## config.mk

```make
export PLATFORM = asap7
export DESIGN_NAME = plot_segment_emitter_flat
export DESIGN_NICKNAME = d
export VERILOG_FILES = /design/src/rtl/plot_segment_emitter_if.sv /design/src/rtl/plot_segment_emitter.sv /design/src/flat_wrapper.sv
export SDC_FILE = /design/constraint.sdc
export NUM_CORES = 1
export LEC_CHECK = 0
export BUFFER_PORTS_ARGS = -buffer_cell BUFx2_ASAP7_75t_R
export CAP_MARGIN = 20
export CORE_AREA = 0.5 0.5 11.8 10.9
export CORNER = TC
export DETAILED_ROUTE_END_ITERATION = 12
export DIE_AREA = 0 0 12.3 11.4
export PLACE_DENSITY = 0.81
export REMOVE_ABC_BUFFERS = 1
export SLEW_MARGIN = 20
export SYNTH_ARGS = -nofsm -noshare
export SYNTH_HDL_FRONTEND = slang
export SYNTH_SLANG_ARGS = --single-unit
```

## constraint.sdc

```tcl
# times in ps, capacitances in fF
create_clock -name clk -period 290 [get_ports clk]
set_input_delay 58 -clock clk [delete_from_list [all_inputs] [get_ports clk]]
set_output_delay 58 -clock clk [all_outputs]
set_load 1 [all_outputs]
```

## src/rtl/plot_segment_emitter_if.sv

```systemverilog
`default_nettype none
// ---------------------------------------------------------------------------
// plot_segment_emitter_if : frame control, sample stream and line_drawer bus
// Revision 1.0
// ---------------------------------------------------------------------------
interface plot_segment_emitter_if #(
  parameter int NUMBER_WIDTH = 16,
  parameter int X_WIDTH      = 10,
  parameter int Y_WIDTH      = 9
);
  logic                    start;
  logic                    ready;
  logic [NUMBER_WIDTH-1:0] sample_value;
  logic                    sample_defined;
  logic                    sample_valid;
  logic                    sample_ready;
  logic [X_WIDTH-1:0]      x1;
  logic [Y_WIDTH-1:0]      y1;
  logic [X_WIDTH-1:0]      x2;
  logic [Y_WIDTH-1:0]      y2;
  logic                    line_drawer_start;
  logic                    line_drawer_ready;

  modport master (
    output start, sample_value, sample_defined, sample_valid, line_drawer_ready,
    input  ready, sample_ready, x1, y1, x2, y2, line_drawer_start
  );

  modport slave (
    input  start, sample_value, sample_defined, sample_valid, line_drawer_ready,
    output ready, sample_ready, x1, y1, x2, y2, line_drawer_start
  );
endinterface
`default_nettype wire

```

## src/rtl/plot_segment_emitter.sv

```systemverilog
`default_nettype none
// ---------------------------------------------------------------------------
// plot_segment_emitter : turns per-column samples into clipped line segments
// Revision 1.0
// ---------------------------------------------------------------------------
module plot_segment_emitter #(
  parameter int INTEGER_PART_WIDTH    = 8,
  parameter int FRACTIONAL_PART_WIDTH = 8,
  parameter int HOR_ACTIVE_PIXELS     = 640,
  parameter int VER_ACTIVE_PIXELS     = 480,
  parameter int X_STEP                = 1,
  parameter int PIXELS_PER_UNIT_LOG2  = 4,
  parameter int Y_ORIGIN              = VER_ACTIVE_PIXELS / 2
) (
  input  logic                   clk,
  input  logic                   rst,
  plot_segment_emitter_if.slave  bus
);
  localparam int NUMBER_WIDTH  = INTEGER_PART_WIDTH + FRACTIONAL_PART_WIDTH;
  localparam int CALC_WIDTH    = NUMBER_WIDTH + 2;
  localparam int X_WIDTH       = $clog2(HOR_ACTIVE_PIXELS);
  localparam int Y_WIDTH       = $clog2(VER_ACTIVE_PIXELS);
  localparam int FRAME_SAMPLES = (HOR_ACTIVE_PIXELS - 1) / X_STEP + 1;
  localparam int LAST_COL      = (FRAME_SAMPLES - 1) * X_STEP;
  localparam int SHIFT         = FRACTIONAL_PART_WIDTH - PIXELS_PER_UNIT_LOG2;

  localparam logic [2:0] S_IDLE    = 3'd0;
  localparam logic [2:0] S_ACCEPT  = 3'd1;
  localparam logic [2:0] S_CONVERT = 3'd2;
  localparam logic [2:0] S_ISSUE   = 3'd3;
  localparam logic [2:0] S_WAIT    = 3'd4;

  logic [2:0]              state;
  logic [2:0]              state_next;
  logic [X_WIDTH-1:0]      col;
  logic [NUMBER_WIDTH-1:0] value_reg;
  logic                    defined_reg;
  logic [X_WIDTH-1:0]      prev_x;
  logic [Y_WIDTH-1:0]      prev_y;
  logic                    prev_above;
  logic                    prev_below;
  logic                    prev_valid;
  logic                    last_pending;
  logic                    wait_first;
  logic [X_WIDTH-1:0]      seg_x1;
  logic [Y_WIDTH-1:0]      seg_y1;
  logic [X_WIDTH-1:0]      seg_x2;
  logic [Y_WIDTH-1:0]      seg_y2;

  logic signed [CALC_WIDTH-1:0] value_ext;
  logic signed [CALC_WIDTH-1:0] row_full;
  logic                         row_above;
  logic                         row_below;
  logic [Y_WIDTH-1:0]           row_clamped;
  logic                         emit;
  logic                         is_last;

  // Row is computed two bits wider than the sample so that the origin offset cannot overflow.
  always_comb begin
    value_ext   = {{2{value_reg[NUMBER_WIDTH-1]}}, value_reg};
    row_full    = $signed(CALC_WIDTH'(Y_ORIGIN)) - (value_ext >>> SHIFT);
    row_above   = (row_full < 0);
    row_below   = (row_full > $signed(CALC_WIDTH'(VER_ACTIVE_PIXELS - 1)));
    row_clamped = row_full[Y_WIDTH-1:0];
    if (row_above) begin
      row_clamped = '0;
    end else if (row_below) begin
      row_clamped = Y_WIDTH'(VER_ACTIVE_PIXELS - 1);
    end
    emit    = prev_valid && defined_reg &&
              !(prev_above && row_above) && !(prev_below && row_below);
    is_last = (col == X_WIDTH'(LAST_COL));
  end

  always_ff @(posedge clk) begin
    if (rst) begin
      state <= S_IDLE;
    end else begin
      state <= state_next;
    end
  end

  always_comb begin
    state_next = state;
    case (state)
      S_IDLE:    if (bus.start) state_next = S_ACCEPT;
      S_ACCEPT:  if (bus.sample_valid) state_next = S_CONVERT;
      S_CONVERT: begin
        if (emit) begin
          state_next = S_ISSUE;
        end else if (is_last) begin
          state_next = S_IDLE;
        end else begin
          state_next = S_ACCEPT;
        end
      end
      S_ISSUE:   if (bus.line_drawer_ready) state_next = S_WAIT;
      S_WAIT: begin
        // line_drawer may still report ready in the cycle right after start.
        if (!wait_first && bus.line_drawer_ready) begin
          state_next = last_pending ? S_IDLE : S_ACCEPT;
        end
      end
      default:   state_next = S_IDLE;
    endcase
  end

  always_comb begin
    bus.ready             = (state == S_IDLE);
    bus.sample_ready      = (state == S_ACCEPT);
    bus.line_drawer_start = (state == S_ISSUE) && bus.line_drawer_ready;
    bus.x1                = seg_x1;
    bus.y1                = seg_y1;
    bus.x2                = seg_x2;
    bus.y2                = seg_y2;
  end

  always_ff @(posedge clk) begin
    if (rst) begin
      col          <= '0;
      value_reg    <= '0;
      defined_reg  <= 1'b0;
      prev_x       <= '0;
      prev_y       <= '0;
      prev_above   <= 1'b0;
      prev_below   <= 1'b0;
      prev_valid   <= 1'b0;
      last_pending <= 1'b0;
      wait_first   <= 1'b0;
      seg_x1       <= '0;
      seg_y1       <= '0;
      seg_x2       <= '0;
      seg_y2       <= '0;
    end else begin
      wait_first <= (state == S_ISSUE);
      case (state)
        S_IDLE: begin
          if (bus.start) begin
            col        <= '0;
            prev_valid <= 1'b0;
          end
        end
        S_ACCEPT: begin
          if (bus.sample_valid) begin
            value_reg   <= bus.sample_value;
            defined_reg <= bus.sample_defined;
          end
        end
        S_CONVERT: begin
          if (emit) begin
            seg_x1 <= prev_x;
            seg_y1 <= prev_y;
            seg_x2 <= col;
            seg_y2 <= row_clamped;
          end
          prev_x       <= col;
          prev_y       <= row_clamped;
          prev_above   <= row_above;
          prev_below   <= row_below;
          prev_valid   <= defined_reg;
          last_pending <= is_last;
          if (!is_last) begin
            col <= col + X_WIDTH'(X_STEP);
          end
        end
        default: ;
      endcase
    end
  end
endmodule
`default_nettype wire

```

## src/flat_wrapper.sv

```systemverilog
// flat-port wrapper written by rule: the top's interface ports become plain ports
module plot_segment_emitter_flat 
#(
  parameter int INTEGER_PART_WIDTH    = 8,
  parameter int FRACTIONAL_PART_WIDTH = 8,
  parameter int HOR_ACTIVE_PIXELS     = 640,
  parameter int VER_ACTIVE_PIXELS     = 480,
  parameter int X_STEP                = 1,
  parameter int PIXELS_PER_UNIT_LOG2  = 4,
  parameter int Y_ORIGIN              = VER_ACTIVE_PIXELS / 2
)
  (clk, rst, bus_start, bus_sample_value, bus_sample_defined, bus_sample_valid, bus_line_drawer_ready, bus_ready, bus_sample_ready, bus_x1, bus_y1, bus_x2, bus_y2, bus_line_drawer_start);
  plot_segment_emitter_if #(.NUMBER_WIDTH(16), .X_WIDTH(10), .Y_WIDTH(9)) bus_i ();
  input  logic clk;
  input  logic rst;
  input wire logic [$bits(bus_i.start)-1:0] bus_start;
  input wire logic [$bits(bus_i.sample_value)-1:0] bus_sample_value;
  input wire logic [$bits(bus_i.sample_defined)-1:0] bus_sample_defined;
  input wire logic [$bits(bus_i.sample_valid)-1:0] bus_sample_valid;
  input wire logic [$bits(bus_i.line_drawer_ready)-1:0] bus_line_drawer_ready;
  output wire logic [$bits(bus_i.ready)-1:0] bus_ready;
  output wire logic [$bits(bus_i.sample_ready)-1:0] bus_sample_ready;
  output wire logic [$bits(bus_i.x1)-1:0] bus_x1;
  output wire logic [$bits(bus_i.y1)-1:0] bus_y1;
  output wire logic [$bits(bus_i.x2)-1:0] bus_x2;
  output wire logic [$bits(bus_i.y2)-1:0] bus_y2;
  output wire logic [$bits(bus_i.line_drawer_start)-1:0] bus_line_drawer_start;
  assign bus_i.start = bus_start;
  assign bus_i.sample_value = bus_sample_value;
  assign bus_i.sample_defined = bus_sample_defined;
  assign bus_i.sample_valid = bus_sample_valid;
  assign bus_i.line_drawer_ready = bus_line_drawer_ready;
  assign bus_ready = bus_i.ready;
  assign bus_sample_ready = bus_i.sample_ready;
  assign bus_x1 = bus_i.x1;
  assign bus_y1 = bus_i.y1;
  assign bus_x2 = bus_i.x2;
  assign bus_y2 = bus_i.y2;
  assign bus_line_drawer_start = bus_i.line_drawer_start;
  plot_segment_emitter #(.INTEGER_PART_WIDTH(INTEGER_PART_WIDTH), .FRACTIONAL_PART_WIDTH(FRACTIONAL_PART_WIDTH), .HOR_ACTIVE_PIXELS(HOR_ACTIVE_PIXELS), .VER_ACTIVE_PIXELS(VER_ACTIVE_PIXELS), .X_STEP(X_STEP), .PIXELS_PER_UNIT_LOG2(PIXELS_PER_UNIT_LOG2), .Y_ORIGIN(Y_ORIGIN)) u_core (.clk(clk), .rst(rst), .bus(bus_i));
endmodule
```

Word-level counts from Yosys, hierarchy flattened
Index checks and enable logic that the tools add are counted.
Word-level totals
  logic and storage cells: 61
  bits of input ports: 22
  bits in registers: 92
  output and inout port bits: 41
Cells by class
  $add $sub $neg: 2
  muxes and demuxes: 15
  eq/ne operators: 10
  reduce and logical (&&, ||, !) cells: 17
  order comparisons: 2
Operators by type and width (count)
  2-to-1 mux 10 bit: 2
  one-hot mux 10 bit (2 select lines): 1
  2-to-1 mux 9 bit: 2
  2-to-1 mux 3 bit: 5
  one-hot mux 3 bit (5 select lines): 1
  greater-than comparator 13 x 10 -> 1 bit, second input constant: 1
  less-than comparator 13 x 1 -> 1 bit, second input constant: 1
  subtractor 9 x 12 -> 13 bit, first input constant: 1
  adder 10 x 1 -> 10 bit, second input constant: 1
  == test 10 bit, second input constant: 1
  != test 2 bit, second input constant: 4
  logical AND 1 bit: 7
  == test 3 x 2 -> 1 bit, second input constant: 2
  AND reduction 2 bit: 3
  AND reduction 4 bit: 1
  == test 3 x 1 -> 1 bit, second input constant: 1
  == test 3 bit, second input constant: 1
  logical NOT 1 bit: 3
  logical NOT 3 bit: 1
  2-to-1 mux 1 bit: 3
  AND reduction 3 bit: 1
  != test 2 x 1 -> 1 bit, second input constant: 1
  one-hot mux 1 bit (2 select lines): 1
  nonzero test 2 bit: 1

Depth between registers and ports, before layout
Gate-level depths: netlist (run 1).
  depth after elaboration: 8
  gate-level depth with buffers: 9
  mapped depth without buffers: 6

Worst setup path before layout (run 1)
Ideal clock, no wire load.
  path type: reg-to-reg
  from: reg u_core.value_reg[4]
  to: reg u_core.seg_x2[5], in the netlist u_core.bus.x2[5]
  period minus slack after synthesis: 312.6 ps
  required time: 269.9 ps
  buffers on the path: 3
  path slack: -22.6 ps
  stages on the path, launching flop included: 10
  arrival: 292.5 ps
  library setup time: 20.1 ps
  cell sequence: DFFHQNx1 > BUFx3 > AND4x1 > BUFx6f > OA211x2 > OA22x2 > AOI211x1 > BUFx2 > NAND2x1 > OA211x2
Between the ends
  word-level cells in the longest chain between the ends: 7
  elaborated cells on any way between the ends: 10
  those cells by class: add/sub (1); order compare (2); reduce/logical (7)
Ends and longest elaborated chain
  start, declared: line plot_segment_emitter.sv:36  | logic [NUMBER_WIDTH-1:0] value_reg;
  start signal, assigned: line plot_segment_emitter.sv:145  | value_reg <= bus.sample_value;
  subtractor 9 x 12 -> 13 bit (*): line plot_segment_emitter.sv:61  | row_full = $signed(CALC_WIDTH'(Y_ORIGIN)) - (value_ext >>> SHIFT);
  less-than comparator 13 x 1 -> 1 bit: line plot_segment_emitter.sv:62  | row_above = (row_full < 0);
  logical AND 1 bit: line plot_segment_emitter.sv:71  | !(prev_above && row_above) && !(prev_below && row_below);
  logical NOT 1 bit: line plot_segment_emitter.sv:71
  logical AND 1 bit: line plot_segment_emitter.sv:70  | emit = prev_valid && defined_reg &&
  logical AND 1 bit (*): line plot_segment_emitter.sv:71
  AND reduction 2 bit (no line) (*)
  end signal, assigned: line plot_segment_emitter.sv:153  | seg_x2 <= col;
  end, declared: line plot_segment_emitter.sv:47  | logic [X_WIDTH-1:0] seg_x2;
Mark *: on every way between the ends. The rest lies on a longest branch, timed or not.
A chain may end at the register's enable or synchronous reset.

Final worst setup path (run 1)
  from: reg u_core.value_reg[8]
  to: reg u_core.seg_x2[7], in the netlist u_core.bus.x2[7]
The elaborated chain is that of the path after synthesis.

==> impl_metrics.env, run 1 <==
export IMPL_status="finished, violations left"
export IMPL_violations="setup timing"
export IMPL_grt_overflow_total=0
export IMPL_cp_required_ps=342
export IMPL_vias=4266
export IMPL_wl_m2_um=432
export IMPL_drt_wl_total_um=1095
export IMPL_die_h_um=11.40
export IMPL_hold_violations=0
export IMPL_area_delta_synth_final_pct=24.32
export IMPL_largest_reg_flops=12
export IMPL_fin_crit_ps=309.5
export IMPL_wl_per_cell_um=1.727
export IMPL_m3_length_um=527
export IMPL_post_route_period_util_pct=106.7
export IMPL_syn_area_per_cell_um2=0.1316
export IMPL_grt_max_degree=32
export IMPL_clock_latency_ps=64
export IMPL_nets=575
export IMPL_switchingPower_uw=413.1
export IMPL_final_max_slew_viol_count=0
export IMPL_num_io_pins=63
export IMPL_setup_ws_ps=-19.46
export IMPL_drive_gt1_share_pct=44.44
export IMPL_ys_seq_area_share_pct=44.21
export IMPL_relSlewSlack_pct=74.67
export IMPL_rsz0062_at_grt="true"
export IMPL_p_comb_share_pct=43.6
export IMPL_grt_util_all_layers_pct=9.546
export IMPL_ys_top_cells_by_area="DFFHQNx1 44%, OA211x2 13%, NAND2x1 9.6%"
export IMPL_rows=38
export IMPL_io_buffers=58
export IMPL_dieArea_um2=140.2
export IMPL_h_tree_depth=3
export IMPL_p_int_uw=830.8
export IMPL_path_class="reg2reg"
export IMPL_root_buffer="BUFx4"
export IMPL_clkPwrFrac_pct=17.9
export IMPL_crit_path_start_kind="register"
export IMPL_endpoint_kind="register"
export IMPL_cts_buffers=9
export IMPL_tightest_slew_ps=81.05
export IMPL_globalplace_congestion=0.5451
export IMPL_cts_tree="built"
export IMPL_highest_layer="M5"
export IMPL_synth_largest_area_cell="DFFHQNx1"
export IMPL_min_path_type="in2reg"
export IMPL_ys_ff_latch=88
export IMPL_synth_warnings=1
export IMPL_tns_ps=-635.8
export IMPL_fin_skew_ps=3.975
export IMPL_drc=0
export IMPL_arrival_ps=362
export IMPL_via_per_inst=6.729
export IMPL_power_density_mw_per_mm2=17240
export IMPL_m4WireLength_um=98
export IMPL_core_um2=115.2
export IMPL_pwr_share_seq_pct=38.5
export IMPL_first_pass_iters=4
export IMPL_synth_cells=441
export IMPL_fmax_ghz=3.231
export IMPL_p_sw_share_pct=33.21
export IMPL_diodes=0
export IMPL_synth_top_area_share_pct=44.21
export IMPL_start_util_pct=50.37
export IMPL_die_x_um=12.30
export IMPL_yosysUniqueCellTypes=30
export IMPL_fin_util_pct=62.61
export IMPL_cp_max_fo=7
export IMPL_ir_drop_uv=6043
export IMPL_max_cap_violations=0
export IMPL_synth_area_um2=58.04
export IMPL_dp_hpwl_um=734.7
export IMPL_final_antenna_net_count=0
export IMPL_p_leak_nw=76.62
export IMPL_cts_sinks=88
export IMPL_setup_viol=40
export IMPL_path_clk_slew_ps=26
export IMPL_grt_pass1_wl_um=1751
export IMPL_drtIter0Drc=108
export IMPL_clockBufferDepth=2
export IMPL_grt_pass1_vias=3975
-- power groups by stage --
stage	Sequential [mW]	Combinational (mW)	Clock, mW
floorplan	0.514	0.326	0
global placement	0.494	0.473	0
detailed placement	0.495	0.480	0
CTS	0.477	0.502	0.223
global route	0.481	0.562	0.233
finish	0.478	0.543	0.223
-- kinds of logic after synthesis --
kind of cell	synth area share [%]
compound gates	25.87
buf+inv	8.641
flops	44.21
simple gates	20.17
xor+xnor	1.105
-- cell usage in the layout, fill, tap and decap left out, drive strengths merged, types with 2 or more instances in the layout --
master	count
OA21	8
AOI221	4
NAND2	64
AO32	4
XNOR2	3
DFFHQN	88
BUF	145
AND3	12
NOR2	12
AOI21	9
OR4	6
OR5	2
OA22	2
AO21	19
OAI21	8
AND4	3
OR3	16
OA211	65
AOI211	5
OR2	4
AND2	9
INV	64
-- routing by layer --
layer | vias up | GRT usage (%)
M1 | 1731 | -
M2 | 2239 | 22.77
M3 | 245 | 17.76
M4 | 51 | 2.857
M5 | 0 | 3.681
M6 | 0 | 0
M7 | - | 0
-- repair_timing --
action	in CTS	in global routing
gates resized for setup	11	20
endpoints found under the hold margin	0	0
hold buffers	0	0
setup buffers	10	5
pin swaps	16	19
gates cloned	4	0
setup endpoints to repair	42	49
-- synthesized netlist by cell type --
master and count:
BUFx6f 1, AO21x1 19, OAI22x1 1, NOR2x1 12, XOR2x2 1, OR5x1 2
OA211x2 65, INVx1 63, BUFx3 5, OA21x2 8, AOI221x1 4, OR3x1 16
AND4x1 3, NAND2x1 64, XNOR2x2 3, NAND3x1 1, OR4x1 6, OR2x2 4
NOR3x1 1, AOI21x1 9, OAI21x1 8, AND2x2 9, AO32x1 4, AND3x1 12
DFFHQNx1 88, AO211x2 1, AOI211x1 5, AO221x1 1, BUFx2 23, OA22x2 2
-- worst max-delay path: stages, from the launching register on --
cell and delay [ps]:
DFFHQNx1 63, BUFx3 26, OR2x2 26, OA211x2 34, OA22x2 29, BUFx3 19, AO211x2 32, BUFx6f 26
NAND2x1 13, OA211x2 27
-- final cells by class --
type | instances | area (um2)
Fill cell | 547 | 43.08
Multi-Input combinational cell | 261 | 27.86
Sequential cell | 88 | 25.66
Timing Repair Buffer | 130 | 11.85
Inverter | 63 | 2.785
Tap cell | 76 | 2.216
Clock buffer | 15 | 1.706
Clock inverter | 1 | 0.07290
-- metrics by stage --
stage,power (mW),std cells,hold WS (ps),worst slack (ps),instance area [um2]
floorplan,0.8403,412,52.71,-310.0,55.78
global placement,0.9669,599,58.98,-18.96,67.27
detailed placement,0.9753,599,57.19,-21.75,67.27
CTS,1.202,629,21.44,-14.34,70.82
global route,1.277,634,18.39,-25.01,72.16
finish,1.244,634,21.93,-19.46,72.16
-- final timing paths --
path         depth (start not counted)                   end                 start  slack, ps
max                                  9      u_core.bus.x2[7]   u_core.value_reg[8]        -19
min                                  2  u_core.value_reg[12]  bus_sample_value[12]         22
max reg2reg                          9      u_core.bus.x2[7]   u_core.value_reg[8]        -19
min reg2reg                          1   u_core.last_pending   u_core.last_pending         60
(Power assumes the default switching activity.)
==> run 2, diff against run 1 <==
Settings changed: CTS_BUF_LIST from default to BUFx8_ASAP7_75t_R BUFx16f_ASAP7_75t_R.
==> impl_metrics.env, run 2 (same netlist as run 1, synthesis figures left out) <==
export IMPL_hold_buffers=0
export IMPL_cp_max_fo=7
export IMPL_final_max_slew_viol_count=0
export IMPL_cts_sinks=88
export IMPL_globalplace_congestion=0.5451
export IMPL_reg2reg_slack_ps=-18
export IMPL_n_fill_cell=559
export IMPL_hold_start="bus_sample_value[12]"
export IMPL_tightest_slew_ps=80.58
export IMPL_crit_path_start_kind="register"
export IMPL_drive_gt1_share_pct=44.48
export IMPL_ir_drop_uv=7348
export IMPL_nets=570
export IMPL_root_buffer="BUFx8"
export IMPL_p_leak_nw=76.93
export IMPL_hold_violations=0
export IMPL_max_cap_violations=0
export IMPL_h_tree_depth=3
export IMPL_clockBufferDepth=2
export IMPL_cts_buffers=9
export IMPL_status="finished, violations left"
export IMPL_io_buffers=58
export IMPL_fin_skew_ps=4.169
export IMPL_violations="setup timing"
export IMPL_grt_overflow_total=0
export IMPL_area_delta_synth_final_pct=24.54
export IMPL_dp_hpwl_um=734.7
export IMPL_setup_ws_ps=-17.64
export IMPL_post_route_period_util_pct=106.1
export IMPL_grt_pass1_vias=3926
export IMPL_diodes=0
export IMPL_via_per_inst=6.725
export IMPL_die_x_um=12.30
export IMPL_critical_path_startpoint="u_core.value_reg[8]"
export IMPL_cts_tree="built"
export IMPL_arrival_ps=345
export IMPL_relSlewSlack_pct=74.82
export IMPL_num_io_pins=63
export IMPL_first_pass_iters=4
export IMPL_path_class="reg2reg"
export IMPL_tns_ps=-478.6
export IMPL_final_common_cell="DFFHQNx1"
export IMPL_final_antenna_net_count=0
export IMPL_drc=0
export IMPL_vias=4230
export IMPL_die_h_um=11.40
export IMPL_cp_required_ps=327
export IMPL_fin_crit_ps=307.6
export IMPL_endpoint_kind="register"
export IMPL_power_density_mw_per_mm2=17190
export IMPL_grt_max_degree=32
export IMPL_rows=38
export IMPL_fmax_ghz=3.251
export IMPL_rsz0062_at_grt="true"
export IMPL_layout_common_cells="88 x DFFHQNx1, 65 x INVx1, 65 x OA211x2"
export IMPL_fin_util_pct=62.73
export IMPL_clock_latency_ps=55
export IMPL_wl_per_cell_um=1.698
export IMPL_grt_util_all_layers_pct=9.369
export IMPL_drtIter0Drc=99
export IMPL_setup_viol=40
export IMPL_path_clk_slew_ps=17
export IMPL_start_util_pct=50.37
export IMPL_core_um2=115.2
export IMPL_largest_reg_flops=12
export IMPL_drt_wl_total_um=1068
export IMPL_rr_startpoint="u_core.value_reg[8]"
export IMPL_min_path_type="in2reg"
export IMPL_finalPower_mw=1.243
export IMPL_grt_pass1_wl_um=1733
export IMPL_dieArea_um2=140.2
[run 2: cell count changes in the layout (fill, tap and decap cells not counted), sizes merged]
cell	delta
BUF	-9
INV	+4
[run 2: timing repair]
item	4_1_cts	5_1_grt
resized for setup	21	11
setup buffers	6	4
pin swaps	20	23
endpoints found under the setup margin	40	44
gates cloned	3	2
[run 2: where the power goes]
part           internal [mW]  leakage, nW  total (mW)  switching (mW)
clock network          0.133         2.86       0.253           0.121
registers              0.450         19.4       0.485          0.0348
logic                  0.254         54.7       0.504           0.250
total                  0.837         76.9        1.24           0.405
[run 2: stage by stage]
stage               setup WS (ps)  hold slack [ps]  area [um2]  cells
finish                     -17.64            34.77       72.29    629
global route               -25.13            32.67       72.29    629
CTS                        -13.70            34.50       71.47    624
detailed placement         -21.75            57.19       67.27    599
global placement           -18.96            58.98       67.27    599
floorplan                  -310.0            52.71       55.78    412
[run 2: path summary, 6_finish.rpt]
path,end,cells after the start
max,u_core.bus.y2[0],9
max reg2reg,u_core.bus.y2[0],9
min,u_core.value_reg[12],2
min reg2reg,u_core.last_pending,1
[run 2: final cells by class]
type | instances | area (um2) | area share, %
Clock buffer | 11 | 1.925 | 2.662
Clock inverter | 5 | 0.2770 | 0.3832
Sequential cell | 88 | 25.66 | 35.50
Timing Repair Buffer | 125 | 11.24 | 15.55
Tap cell | 76 | 2.216 | 3.066
Inverter | 63 | 2.756 | 3.812
Multi-Input combinational cell | 261 | 28.21 | 39.03
[run 2: critical path, stage by stage (launching register included)]
cell and delay [ps]:
DFFHQNx1 60, BUFx3 26, OR2x2 26, OA211x2 33
OA22x2 30, BUFx3 19, AO211x2 32, BUFx6f 26
BUFx6f 21, AOI221x1 17
[run 2: metal layers]
metal | GRT usage [%] | vias up | routed length [um]
M7 | 0 | - | 0
M6 | 0 | 0 | 0
M5 | 2.834 | 0 | 29
M4 | 2.657 | 39 | 89
M3 | 17.91 | 223 | 521
M2 | 22.60 | 2247 | 428
M1 | - | 1721 | -
==> run 3, diff against run 2 <==
Settings changed: CORE_AREA 0.5 0.5 11.8 10.9 to 0.5 0.5 14.2 13.1, DIE_AREA 0 0 12.3 11.4 to 0 0 14.7 13.6, MAX_ROUTING_LAYER from default to M5, PLACE_DENSITY 0.81 to 0.61.
==> impl_metrics.env, run 3 (same netlist as run 1, synthesis figures left out) <==
export IMPL_status="finished, violations left"
export IMPL_violations="setup timing"
export IMPL_cts_buffers=9
export IMPL_cp_max_fo=5
export IMPL_area_delta_synth_final_pct=24.92
export IMPL_drtIter0Drc=103
export IMPL_grt_max_degree=29
export IMPL_clock_latency_ps=55
export IMPL_first_pass_iters=3
export IMPL_fin_hold_ws_ps=34.58
export IMPL_dp_hpwl_um=800.1
export IMPL_m3_length_um=504
export IMPL_rsz0062_at_grt="true"
export IMPL_drc=0
export IMPL_grt_util_all_layers_pct=9.250
export IMPL_m4WireLength_um=58
export IMPL_tns_ps=-483.7
export IMPL_arrival_ps=358
export IMPL_p_leak_nw=76.35
export IMPL_endpoint_kind="register"
export IMPL_fmax_ghz=3.237
export IMPL_grt_pass1_vias=3849
export IMPL_reg2reg_slack_ps=-19
export IMPL_rows=46
export IMPL_path_class="reg2reg"
export IMPL_setup_viol=42
export IMPL_wl_per_cell_um=1.726
export IMPL_drive_gt1_share_pct=44.32
export IMPL_pwr_share_seq_pct=38.8
export IMPL_dieArea_um2=199.9
export IMPL_post_place_cells=614
export IMPL_rr_startpoint="u_core.value_reg[9]"
export IMPL_post_route_period_util_pct=106.5
export IMPL_hold_violations=0
export IMPL_instances_no_fill=647
export IMPL_place_ws_ps=-30.76
export IMPL_root_buffer="BUFx8"
export IMPL_max_cap_violations=0
export IMPL_switchingPower_uw=414.0
export IMPL_clockBufferDepth=2
export IMPL_cp_required_ps=339
export IMPL_clkPwrFrac_pct=20.4
export IMPL_hold_start="bus_sample_value[9]"
export IMPL_final_area_um2=72.51
export IMPL_fin_skew_ps=3.580
export IMPL_setup_ws_ps=-18.91
export IMPL_fin_util_pct=42.90
export IMPL_relSlewSlack_pct=75.21
export IMPL_final_max_slew_viol_count=0
export IMPL_post_dp_cell_area_um2=67.61
export IMPL_largest_reg_flops=12
export IMPL_globalplace_congestion=0.5761
export IMPL_hold_path_depth=2
export IMPL_h_tree_depth=3
export IMPL_cts_sinks=88
export IMPL_drt_wl_total_um=1117
export IMPL_multi_input_area_um2=27.92
export IMPL_critPathMaxStageDelay_ps=60
export IMPL_crit_path_start_kind="register"
export IMPL_min_path_type="in2reg"
export IMPL_die_x_um=14.70
export IMPL_worstPathCellList="BUFx3 -> OR2x6 -> OA211x2 -> OA22x2 -> BUFx3 -> AO211x2 -> BUFx6f -> AO21x1 -> OA211x2"
export IMPL_min_to="u_core.value_reg[9]"
export IMPL_finalPower_mw=1.244
export IMPL_p_int_uw=829.7
export IMPL_die_h_um=13.60
export IMPL_grt_overflow_total=0
export IMPL_final_common_cell="DFFHQNx1"
export IMPL_ir_drop_uv=5083
export IMPL_cts_tree="built"
export IMPL_p_comb_share_pct=40.8
export IMPL_fin_crit_ps=308.9
export IMPL_power_density_mw_per_mm2=17150
export IMPL_num_io_pins=63
export IMPL_tightest_slew_ps=79.34
export IMPL_final_antenna_net_count=0
export IMPL_p_sw_share_pct=33.29
export IMPL_worst_path_max_delay_cell="DFFHQNx1"
export IMPL_reg2reg_to="u_core.bus.y2[8]"
export IMPL_io_buffers=58
export IMPL_rr_worst_depth=9
export IMPL_via_per_inst=6.501
export IMPL_vias=4206
export IMPL_wl_m2_um=509
export IMPL_core_um2=169.0
export IMPL_start_util_pct=34.34
export IMPL_grt_pass1_wl_um=1793
export IMPL_path_clk_slew_ps=18
export IMPL_nets=572
export IMPL_layout_common_cells="88 x DFFHQNx1, 65 x OA211x2, 63 x INVx1"
export IMPL_register_area_um2=25.66
export IMPL_n_fill_cell=851
export IMPL_diodes=0
[run 3: changes by cell type in the layout (fill, tap and decap cells not counted), moves of 2 or more]
cell / before / now
BUFx3: 52 / 54
INVx1: 65 / 63
INVx3: 1 / 3
NAND2x1: 52 / 58
NAND2x2: 12 / 6
[run 3: worst max-delay path, delay by kind of cell (launching register included)]
family	cells	cell delay, ps
AOI/OAI and AO/OA	5	148
buffers and inverters	3	68
DFF	1	60
and+or+nand+nor	1	26
[run 3: how the worst max path moves through the flow]
stage	slack (ps)	startpoint	endpoint	depth (start not counted)
finish	-19	u_core.value_reg[9]	u_core.bus.y2[8]	9
global route	-27	u_core.value_reg[9]	u_core.bus.y2[8]	9
detailed placement	-31	u_core.value_reg[9]	u_core.state[0]	7
floorplan	-310	u_core.value_reg[4]	u_core.bus.y2[4]	6
global placement	-26	u_core.value_reg[7]	u_core.bus.x1[1]	8
CTS	-18	u_core.value_reg[9]	u_core.bus.y2[8]	9
[run 3: repair_timing]
item,in CTS,in global routing
endpoints found under the setup margin,40,45
pin swaps,16,9
gates cloned,3,0
gates resized for setup,24,5
hold buffers,0,0
setup buffers,12,2
[run 3: cell type report]
| class | count | area share (%) |
|---|---|---|
| Clock buffer | 10 | 2.413 |
| Tap cell | 92 | 3.700 |
| Clock inverter | 6 | 0.5831 |
| Sequential cell | 88 | 35.39 |
| Timing Repair Buffer | 127 | 15.58 |
| Multi-Input combinational cell | 261 | 38.51 |
| Inverter | 63 | 3.821 |
[run 3: metal layers]
metal | GRT usage (%) | part of all wire, % | up-vias
M7 | - | 0 | -
M6 | - | 0 | 0
M5 | 3.000 | 3.9 | 0
M4 | 1.591 | 5.2 | 50
M3 | 12.73 | 45 | 184
M2 | 17.69 | 46 | 2247
M1 | - | - | 1725
[run 3: power by group through the flow]
stage / sequential, mW / clock (mW) / combinational, mW
3_5_place_dp: 0.496 / 0 / 0.478
5_1_grt: 0.485 / 0.269 / 0.532
2_1_floorplan: 0.514 / 0 / 0.326
6_report: 0.483 / 0.254 / 0.507
3_3_place_gp: 0.496 / 0 / 0.473
4_1_cts: 0.483 / 0.256 / 0.498
